[config.mk]
export PLATFORM = ihp-sg13g2
export DESIGN_NAME = if_stage
export DESIGN_NICKNAME = d
export VERILOG_FILES = /design/src/rtl/riscv_pkg.sv /design/src/rtl/if_hold_buffer.sv /design/src/rtl/if_stage.sv
export SDC_FILE = /design/constraint.sdc
export NUM_CORES = 1
export LEC_CHECK = 0
export BUFFER_PORTS_ARGS = -buffer_cell sg13g2_buf_2
export CAP_MARGIN = 5
export CORE_MARGIN = 20
export CORE_UTILIZATION = 51
export DETAILED_ROUTE_END_ITERATION = 16
export PLACE_DENSITY = 0.85
export SLEW_MARGIN = 20
export SYNTH_ARGS = -nofsm -noshare
export SYNTH_HDL_FRONTEND = slang
export SYNTH_SLANG_ARGS = --single-unit
[constraint.sdc]
create_clock -name clock -period 1 [get_ports clock]
set_input_delay 0 -clock clock [delete_from_list [all_inputs] [get_ports clock]]
set_output_delay 0 -clock clock [all_outputs]
set_load 0.03 [all_outputs]
[src/rtl/riscv_pkg.sv]
// Shared definitions for the 8-bit RISC-V pipeline: bubble word, fetch FSM
// states and the sequential PC step.
package riscv_pkg;

  // addi x0, x0, 0
  localparam logic [31:0] RV_NOP_INSTR = 32'h0000_0013;

  // Sequential fetch advances one 32-bit word.
  localparam int PC_INC = 4;

  typedef enum logic [1:0] {
    S_IDLE = 2'd0,
    S_REQ  = 2'd1,
    S_HOLD = 2'd2
  } fetch_state_t;

endpackage

[src/rtl/if_hold_buffer.sv]
// One-entry skid register that parks a fetched {pc, instr} pair while the
// pipeline is stalled. Clear wins over load so a flush always empties it.
module if_hold_buffer #(
  parameter int PC_SIZE = 10
) (
  input  logic               clock,
  input  logic               reset,
  input  logic               load,
  input  logic               clear,
  input  logic [PC_SIZE-1:0] load_pc,
  input  logic [31:0]        load_instr,
  output logic               valid,
  output logic [PC_SIZE-1:0] hold_pc,
  output logic [31:0]        hold_instr
);

  // Occupancy flag: only control state is reset.
  always_ff @(posedge clock) begin
    if (reset || clear) begin
      valid <= 1'b0;
    end else if (load) begin
      valid <= 1'b1;
    end
  end

  // Payload: captured on load, meaningless while valid is low.
  always_ff @(posedge clock) begin
    if (load && !clear) begin
      hold_pc    <= load_pc;
      hold_instr <= load_instr;
    end
  end

endmodule

[src/rtl/if_stage.sv]
// Instruction-fetch stage: owns the PC, runs the req/ack fetch handshake and
// drives the IF/ID register. A redirect that lands while a request is still
// in flight sets kill so the stale response is dropped when it arrives; the
// outstanding address is kept in imem_addr, separate from pc, so the
// handshake stays stable while pc already points at the branch target.
module if_stage
  import riscv_pkg::*;
#(
  parameter int                 PC_SIZE   = 10,
  parameter logic [PC_SIZE-1:0] RESET_PC  = '0,
  parameter logic [31:0]        NOP_INSTR = RV_NOP_INSTR
) (
  input  logic               clock,
  input  logic               reset,
  input  logic               stall,
  input  logic               branch_taken,
  input  logic [PC_SIZE-1:0] branch_target,
  output logic               imem_req,
  output logic [PC_SIZE-1:0] imem_addr,
  input  logic [31:0]        imem_rdata,
  input  logic               imem_ack,
  output logic [PC_SIZE-1:0] PC_out,
  output logic [31:0]        instruction,
  output logic               if_valid
);

  localparam logic [PC_SIZE-1:0] PC_STEP = PC_SIZE'(PC_INC);

  fetch_state_t       state;
  logic [PC_SIZE-1:0] pc;
  logic               kill;
  logic [PC_SIZE-1:0] tgt_aligned;
  logic [PC_SIZE-1:0] pc_plus;
  logic               hb_load;
  logic               hb_clear;
  logic               hb_valid;
  logic [PC_SIZE-1:0] hb_pc;
  logic [31:0]        hb_instr;
  logic               unused_tgt_bits;

  assign tgt_aligned     = {branch_target[PC_SIZE-1:2], 2'b00};
  assign unused_tgt_bits = ^branch_target[1:0];
  // Wraps modulo 2^PC_SIZE by width truncation.
  assign pc_plus         = pc + PC_STEP;

  assign hb_load  = (state == S_REQ) && imem_ack && !kill && stall && !branch_taken;
  assign hb_clear = branch_taken || ((state == S_HOLD) && !stall);

  if_hold_buffer #(
    .PC_SIZE (PC_SIZE)
  ) u_hold (
    .clock      (clock),
    .reset      (reset),
    .load       (hb_load),
    .clear      (hb_clear),
    .load_pc    (pc),
    .load_instr (imem_rdata),
    .valid      (hb_valid),
    .hold_pc    (hb_pc),
    .hold_instr (hb_instr)
  );

  // Fetch FSM, PC and IF/ID register; reset and flush take priority.
  always_ff @(posedge clock) begin
    if (reset) begin
      state       <= S_IDLE;
      pc          <= RESET_PC;
      kill        <= 1'b0;
      imem_req    <= 1'b0;
      imem_addr   <= RESET_PC;
      PC_out      <= '0;
      instruction <= NOP_INSTR;
      if_valid    <= 1'b0;
    end else begin
      case (state)
        S_IDLE: begin
          state    <= S_REQ;
          imem_req <= 1'b1;
          if (branch_taken) begin
            pc          <= tgt_aligned;
            imem_addr   <= tgt_aligned;
            instruction <= NOP_INSTR;
            if_valid    <= 1'b0;
          end else begin
            imem_addr <= pc;
          end
        end

        S_REQ: begin
          if (branch_taken) begin
            instruction <= NOP_INSTR;
            if_valid    <= 1'b0;
            pc          <= tgt_aligned;
            // Same-cycle ack retires the old request; otherwise it is
            // still in flight and its response must be thrown away.
            kill        <= !imem_ack;
            if (imem_ack) begin
              imem_addr <= tgt_aligned;
            end
          end else if (imem_ack && kill) begin
            kill      <= 1'b0;
            imem_addr <= pc;
          end else if (imem_ack && !stall) begin
            PC_out      <= pc;
            instruction <= imem_rdata;
            if_valid    <= 1'b1;
            pc          <= pc_plus;
            imem_addr   <= pc_plus;
          end else if (imem_ack) begin
            pc        <= pc_plus;
            imem_addr <= pc_plus;
            imem_req  <= 1'b0;
            state     <= S_HOLD;
          end
        end

        S_HOLD: begin
          if (branch_taken) begin
            instruction <= NOP_INSTR;
            if_valid    <= 1'b0;
            pc          <= tgt_aligned;
            imem_addr   <= tgt_aligned;
            imem_req    <= 1'b1;
            state       <= S_REQ;
          end else if (!stall) begin
            PC_out      <= hb_pc;
            instruction <= hb_instr;
            if_valid    <= hb_valid;
            imem_req    <= 1'b1;
            state       <= S_REQ;
          end
        end

        default: begin
          state    <= S_IDLE;
          kill     <= 1'b0;
          imem_req <= 1'b0;
        end
      endcase
    end
  end

endmodule

======== Yosys cells after proc, flatten, opt, wreduce, memory -nomap -nowiden ========
Cells that the tools add are included.
operators by class
  mux-type cells .......................... 48
  reductions and logical operators ........ 26
  $add $sub $neg .......................... 1
  bitwise operators ....................... 1
  eq/ne operators ......................... 18
operator list
  cell                                                    number
  2-to-1 mux 32 bit                                       6
  2-to-1 mux 10 bit                                       14
  one-hot mux 32 bit (3 select lines)                     1
  one-hot mux 10 bit (2 select lines)                     2
  one-hot mux 10 bit (3 select lines)                     1
  inequality test 2 bit (second input constant)           8
  2-to-1 mux 1 bit                                        14
  2-to-1 mux 2 bit                                        6
  adder 10 x 3 -> 10 bit (second input constant)          1
  AND reduction 5 bit                                     2
  inequality test 3 bit (second input constant)           3
  logical AND 1 bit                                       8
  inequality test 3 x 2 -> 1 bit (second input constant)  2
  one-hot mux 1 bit (3 select lines)                      2
  one-hot mux 2 bit (3 select lines)                      1
  AND reduction 6 bit                                     1
  zero test 1 bit                                         5
  inequality test 4 x 2 -> 1 bit (second input constant)  1
  inequality test 4 x 3 -> 1 bit (second input constant)  1
  AND reduction 4 bit                                     1
  nonzero test 2 bit                                      2
  AND reduction 3 bit                                     1
  nonzero test 3 bit                                      1
  == test 2 x 1 -> 1 bit (second input constant)          1
  8 further kinds                                         9
storage, ports and cells
  input bits .............................. 47
  register bits after elaboration ......... 110
  output and inout bits ................... 54
  logic and storage cells ................. 105

======== Longest topological paths before layout ========
Gate-level depths: netlist of the first run.
  word-level depth ........................ 6
  mapped depth ............................ 9
  depth with buffers taken out ............ 5

======== Hierarchy ========
From an unflattened synthesis of the first run, not the netlist that was laid out.
second synthesis, totals
  cells, all modules ...................... 529
  area, all modules ....................... 10,149.2 sq um
by module, submodules not included
  module          cells an instance  instances  area each (sq um)  seq. area each (sq um)
  if_stage        435                1          7,035.7            3,233.3
  if_hold_buffer  94                 1          3,113.5            2,106.5

======== Worst setup path after synthesis of the first run ========
No wires, ideal clock.
  path kind ............................... register -> register
  start ................................... register state[0]
  end ..................................... register instruction[16]
  data required time ...................... 0.869 ns
  period minus slack after synthesis ...... 1.161 ns
  setup slack ............................. -0.161 ns
  library setup time ...................... 0.131 ns
  path buffers ............................ 3
  arrival time ............................ 1.030 ns
  cell stages (with the launch flop) ...... 8
  path through ............................ dfrbpq_1 -> buf_8 -> nand3b_1 -> a221oi_1 -> buf_2 -> buf_8 -> nor2_1 -> nor3_1
between the ends
  word-level cells in the longest chain between the ends .. 3
  elaborated cells between the ends (all ways) .. 10
  those cells by class .................... eq/ne: 6; mux: 1; reduce/logical: 3
ends and longest elaborated chain
  element                                                                 RTL line         text
  from (decl)                                                             if_stage.sv:29   fetch_state_t state;
  from (signal assigned)                                                  if_stage.sv:66   state <= S_IDLE;
  from (signal assigned)                                                  if_stage.sv:77   state <= S_REQ;
  from (signal assigned)                                                  if_stage.sv:113  state <= S_HOLD;
  == test 2 x 1 -> 1 bit, or another cell as far along                    if_stage.sv:75   case (state)
  inequality test 3 x 2 -> 1 bit (no line), or another cell as far along  n/a
  AND reduction 5 bit (no line)                                           n/a
  to (signal assigned)                                                    if_stage.sv:105  instruction <= imem_rdata;
  to (signal assigned)                                                    if_stage.sv:127  instruction <= hb_instr;
  to (decl)                                                               if_stage.sv:23   output logic [31:0] instruction,
Several ways; a longest one is shown, not always the timed one.
A chain may end at the register's enable or synchronous reset.

======== Final worst setup path of the first run ========
  start ................................... register state[0]
  end ..................................... register instruction[27]
The elaborated chain is that of the path after synthesis.

==> results of run 1 <==
-- how the worst max path moves through the flow --
stage / startpoint / end / slack, ns / depth (start not counted)
6_report: state[0] / instruction[27] / -0.19 / 8
3_3_place_gp: state[0] / instruction[11] / -0.05 / 7
3_5_place_dp: state[0] / instruction[28] / -0.13 / 7
5_1_grt: state[0] / instruction[27] / -0.24 / 8
2_1_floorplan: state[0] / instruction[16] / -0.08 / 7
4_1_cts: kill / instruction[28] / -0.10 / 7
-- per-layer routing --
| metal | vias to the layer above | global-route usage | part of all wire |
|---|---|---|---|
| Metal5 | - | 0 | 0.0022 |
| Metal1 | 2612 | - | - |
| Metal4 | 28 | 0.01272 | 0.13 |
| Metal3 | 496 | 0.1418 | 0.36 |
| Metal2 | 2796 | 0.3071 | 0.51 |
-- flip-flops by register name (all words and copies together) (netlist names), 2 cells and up --
signal and count:
u_hold.hold_pc 10, instruction 32, imem_addr 10, u_hold.hold_instr 32
PC_out 10, pc 10, state 2
-- area by class of cell --
class,count,share of cell area
Sequential cell,109,0.3586
Multi-Input combinational cell,370,0.2981
Timing Repair Buffer,272,0.2287
Clock buffer,28,0.05560
Tie cell,109,0.05305
Inverter,13,0.004867
Clock inverter,3,0.001095
-- power groups by stage --
| stage | combinational (W) | clock (W) | sequential, W |
|---|---|---|---|
| 3_3_place_gp | 0.00128 | 0 | 0.00684 |
| 5_1_grt | 0.00190 | 0.00408 | 0.00688 |
| 4_1_cts | 0.00158 | 0.00388 | 0.00683 |
| 3_5_place_dp | 0.00132 | 0 | 0.00687 |
| 6_report | 0.00179 | 0.00390 | 0.00685 |
| 2_1_floorplan | 0.000766 | 0 | 0.00694 |
-- kinds of logic (layout without fill, tap and decap cells) --
| logic type | after synthesis | after routing | synth area share |
|---|---|---|---|
| AO/OA/AOI/OAI | 98 | 98 | 0.1105 |
| XOR/XNOR | 7 | 7 | 0.01005 |
| buffers and inverters | 68 | 316 | 0.08326 |
| flip-flops | 109 | 109 | 0.5281 |
| multiplexers | 47 | 47 | 0.08470 |
| other | 1 | 109 | 0.0007178 |
| AND/OR/NAND/NOR | 218 | 218 | 0.1827 |
-- critical path: cells and delay by family, from the launching register on --
family	cells	cell delay, ns
and+or+nand+nor	4	0.38
buffers and inverters	3	0.33
AOI/OAI and AO/OA	1	0.15
DFF	1	0.22
-- synth_stat cells, drive strengths merged --
master  count  share of area
nor2b      11         0.0099
a22oi      13          0.014
nand2      28          0.020
buf        55          0.076
or4         3         0.0045
a21o        1         0.0013
a21oi      24          0.023
nor2       76          0.055
mux2       47          0.085
and2        4         0.0036
xnor2       6         0.0086
dfrbpq    109           0.53
or2        11         0.0099
nor4        2         0.0022
a221oi     35          0.050
nand3b      4         0.0050
nor3       53          0.048
nand4       2         0.0022
tiehi       1        0.00072
xor2        1         0.0014
nand2b     13          0.012
and4        2         0.0029
or3         1         0.0013
inv        13         0.0070
nand3       8         0.0072
o21ai      25          0.022
-- timing repair --
action                                 CTS  global route
setup buffers                           17             8
pin swaps                               29            29
hold buffers                            40             0
gates resized for setup                 81            88
setup endpoints to repair               99           107
endpoints found under the hold margin   76             0
-- metrics by stage --
step             util  instances  power, W  worst slack [ns]
6_report       0.7792        904   0.01254           -0.1912
5_1_grt        0.7792        904   0.01286           -0.2441
4_1_cts        0.7529        898   0.01228           -0.1025
3_5_place_dp   0.6381        810  0.008194           -0.1304
3_3_place_gp   0.6381        810  0.008120          -0.04997
2_1_floorplan       -        656  0.007705          -0.08047
==> metrics.cfg, run 1 <==
[outcome]
status = finished, violations left
violations = max-fanout violations, negative setup slack

[place]
portBuffers = 98
place_hpwl_um = 17100
placed_cell_area_mm2 = 0.01221
gp_congestion = 0.5427

[die]
die_area_mm2 = 0.03269
initial_utilization = 0.5283
tapCellCount = 0
fp.dieW_um = 180.8
pin_count = 101
row_count = 36
die_y_um = 180.8
core-area_mm2 = 0.01914

[critical_path]
cp.required_ns = 1.17
r2r_end = instruction[27]
r2r_setup_slack_ns = -0.19
crit_arrival_ns = 1.36
critical_path_class = reg2reg
worstPathCellList = nand3b_1 > buf_2 > nand2_2 > nand3_1 > buf_8 > buf_16 > a221oi_1 > nor3_2
crit_path_max_incr_delay_ns = 0.22
rr_worst_depth = 8
critPathSlowestCell = dfrbpq_2
rr_startpoint = state[0]
crit_path_end_kind = register
path_max_fanout = 8
startpoint_type = register

[sta]
maxSlewHeadroom = 0.9145
max_freq_mhz = 839.5
finalMaxSlewViolations = 0
worst_pin_slew_ns = 0.2144
post-route-period-util = 1.191
period_minus_slack_ns = 1.191
drv_fanout = 1
finalSetupViolCount = 103
tns_ns = -9.428
rsz0062_at_grt = true
setup_slack_ns = -0.1912
finalClockSkew_ns = 0.006705
whs_ns = 0.06921
hold_viol = 0

[cells_and_area]
final_common_cell = buf_2
nets = 939
layout-drive-gt1-share = 0.3330
fillers = 633
diodes = 0
finalInstanceArea_mm2 = 0.01491
area_growth_pct = 47.48
final_cell_mix = buf_2 (124), tiehi (109), dfrbpq_1 (105)
multiInputGateArea_mm2 = 0.004445
seq_area_mm2 = 0.005347

[clocking]
ctsRootBufferMaster = buf_8
cts_tree = built
clk_pin_slew_ns = 0.03
clock_latency_ns = 0.30
numCtsBuffers = 17
clock_sinks = 109
htreeDepth = 4
clock_path_buffers = 2

[synthesis]
yosys.cell_types.count = 34
postSynthCellCount = 548
synth-warning-count = 1
synth_area_per_cell_um2 = 18.45
ys_seq_area_frac = 0.5281
syn_area_mm2 = 0.01011
ys_ff_latch = 109

[detailed_routing]
wl_metal3_um = 10370
drc = 0
wl_metal2_um = 14770
viasPerCell = 6.562
final_antenna_net_count = 0
routed_wl_um = 28930
num_vias = 5932
firstDrtPassIters = 5
post_drt_wl_per_cell_um = 32.00
wl_metal4_um = 3724
drtIter0Drc = 497

[power]
ir_worst_vdd_uv = 18770
pwr-share-comb = 0.143
seqPwrFrac = 0.546
power.leakage_nw = 428.1
switchingPower_w = 0.002521
clock_power_share = 0.311
p_per_area_mw_per_mm2 = 841.1
p_int_w = 0.01002
sw_frac_of_total = 0.2010

[min_path]
holdCritStartpoint = branch_target[7]
whs_path_depth = 5
holdCritPathClass = in2reg
hold_end = imem_addr[7]

[global_route]
grt_max_degree = 17
track_usage = 0.1100
antenna_found_initial = 0
overflow = 0
grt_pass1_wl_um = 41140
grt_pass1_vias = 5671

[flow_run]
drv_cap = 0

No activity file was read; power rests on OpenSTA's default activity.
==> run 2, diff against run 1 <==
- REMOVE_ABC_BUFFERS: not set -> 1
==> run 2 against run 1 <==
Effect of this change:
- routed wire length grew 8.3%
- clock-buffer cell count shrank 11
- the flow still finishes with violations (max-fanout violations, negative setup slack)
- register-to-register slack lost 0.08 ns
- non-clock buffer count grew 23
- combinational power grew 6%
- clock power shrank 4%
==> metrics.cfg, run 2 (synthesis results as in run 1) <==
[flow_run]
drv_cap = 0  ; unchanged

[sta]
tns_ns = -13.85  ; was -9.428 ns
finalMaxSlewViolations = 0  ; unchanged
hold_viol = 0  ; unchanged
finalSetupViolCount = 104  ; was 103
worst_pin_slew_ns = 0.2873  ; was 0.2144 ns
post-route-period-util = 1.269  ; was 1.191
period_minus_slack_ns = 1.269  ; was 1.191 ns
setup_slack_ns = -0.2689  ; was -0.1912 ns
max_freq_mhz = 788.1  ; was 839.5 MHz
finalClockSkew_ns = 0.004121  ; was 0.006705 ns
rsz0062_at_grt = true  ; unchanged
maxSlewHeadroom = 0.8854  ; was 0.9145
drv_fanout = 1  ; unchanged

[min_path]
holdCritPathClass = in2reg  ; unchanged

[cells_and_area]
final_util = 0.8009  ; was 0.7792
final_cell_mix = buf_2 (120), tiehi (109), dfrbpq_1 (105)  ; was buf_2 (124), tiehi (109), dfrbpq_1 (105)
fillers = 624  ; was 633
diodes = 0  ; unchanged
nets = 962  ; was 939
area_growth_pct = 51.59  ; was 47.48%
reg_top3 = instruction x32, u_hold.hold_instr x32  ; unchanged
layout-drive-gt1-share = 0.2991  ; was 0.3330
final_common_cell = buf_2  ; unchanged

[detailed_routing]
num_vias = 6041  ; was 5,932
drtIter0Drc = 568  ; was 497
viasPerCell = 6.595  ; was 6.562
drc = 0  ; unchanged
firstDrtPassIters = 5  ; unchanged
post_drt_wl_per_cell_um = 34.20  ; was 32.00 um
final_antenna_net_count = 0  ; unchanged
routed_wl_um = 31320  ; was 28,930 um

[global_route]
overflow = 0  ; unchanged
grt_pass1_vias = 5477  ; was 5,671
antenna_found_initial = 0  ; unchanged
track_usage = 0.1087  ; was 0.1100
grt_pass1_wl_um = 40270  ; was 41,140 um
grt_max_degree = 17  ; unchanged

[power]
sw_frac_of_total = 0.2054  ; was 0.2010
pwr-share-comb = 0.152  ; was 0.143
switchingPower_w = 0.002578  ; was 0.002521 W
power.leakage_nw = 413.1  ; was 428.1 nW
p_per_area_mw_per_mm2 = 818.7  ; was 841.1 mW/mm^2
clock_power_share = 0.300  ; was 0.311
ir_worst_vdd_uv = 12580  ; was 18,770 uV
p_int_w = 0.009971  ; was 0.01002 W
seqPwrFrac = 0.549  ; was 0.546

[outcome]
violations = max-fanout violations, negative setup slack  ; unchanged
status = finished, violations left  ; unchanged

[critical_path]
crit_path_end_kind = register  ; unchanged
critical_path_class = reg2reg  ; unchanged
path_max_fanout = 7  ; was 8
crit_arrival_ns = 1.41  ; was 1.36 ns
cp.required_ns = 1.15  ; was 1.17 ns
startpoint_type = register  ; unchanged

[place]
pre_cts_ws_ns = -0.3056  ; was -0.1304 ns
place_hpwl_um = 17110  ; was 17,100 um
portBuffers = 98  ; unchanged
gp_congestion = 0.5511  ; was 0.5427

[clocking]
ctsRootBufferMaster = buf_8  ; unchanged
cts_tree = built  ; unchanged
clk_pin_slew_ns = 0.03  ; about the same
clock_sinks = 109  ; unchanged
clock_path_buffers = 2  ; unchanged
htreeDepth = 4  ; unchanged
numCtsBuffers = 17  ; unchanged
clock_latency_ns = 0.30  ; about the same

[die]
fp.dieW_um = 180.8  ; unchanged
row_count = 36  ; unchanged
tapCellCount = 0  ; unchanged
initial_utilization = 0.5283  ; unchanged
pin_count = 101  ; unchanged
die_y_um = 180.8  ; unchanged
core-area_mm2 = 0.01914  ; unchanged
die_area_mm2 = 0.03269  ; unchanged

[run 2: per-layer routing]
layer	GRT usage	up-vias	wire [um]
Metal1	-	2646	-
Metal2	0.3007	2911	16270
Metal3	0.1456	472	11870
Metal4	0.007930	12	3137
Metal5	0	-	43
[run 2: cell type report]
class	count	area, um^2	share of cell area
Sequential cell	109	5347	0.3488
Multi-Input combinational cell	370	4262	0.2781
Timing Repair Buffer	295	4090	0.2668
Tie cell	109	791.1	0.05161
Clock buffer	17	749.3	0.04889
Inverter	13	72.58	0.004735
Clock inverter	3	16.33	0.001065
[run 2: final timing paths]
path | from | endpoint | slack (ns) | cells after the start
min | branch_target[9] | imem_addr[9] | 0.04 | 5
max | state[0] | instruction[4] | -0.27 | 8
max reg2reg | state[0] | instruction[4] | -0.27 | 8
min reg2reg | PC_out[2] | PC_out[2] | 0.31 | 2
[run 2: stage by stage]
step	area, um^2	hold slack [ns]	total power [W]	instances
global route	15330	0.03380	0.01283	916
floorplan	10120	0.04990	0.007589	601
global placement	12200	0.1992	0.008101	818
CTS	14520	0.006710	0.01208	899
detailed placement	12220	0.2001	0.008169	820
finish	15330	0.04472	0.01255	916
[run 2: power by group through the flow]
stage                     clock network, W  logic (W)  registers [W]
after floorplan                          0   0.000636        0.00695
after global placement                   0    0.00125        0.00685
after detailed placement                 0    0.00129        0.00688
after CTS                          0.00369    0.00156        0.00683
after global routing               0.00392    0.00200        0.00691
final                              0.00376    0.00190        0.00688
[run 2: worst max-delay path, stage by stage, from the launching register on]
cell      delay (ns)
dfrbpq_2        0.21
buf_1           0.09
nand2b_2        0.08
buf_8           0.10
nor2_2          0.09
buf_8           0.12
nand2b_1        0.12
nand3_1         0.13
nand3b_1        0.17
[run 2: what timing repair did]
item | in CTS | in global routing
hold endpoints to repair | 69 | 0
resized for setup | 89 | 87
cloned | 0 | 0
pin swaps | 21 | 39
setup buffers | 22 | 23
endpoints found under the setup margin | 103 | 105
hold buffers | 39 | 0
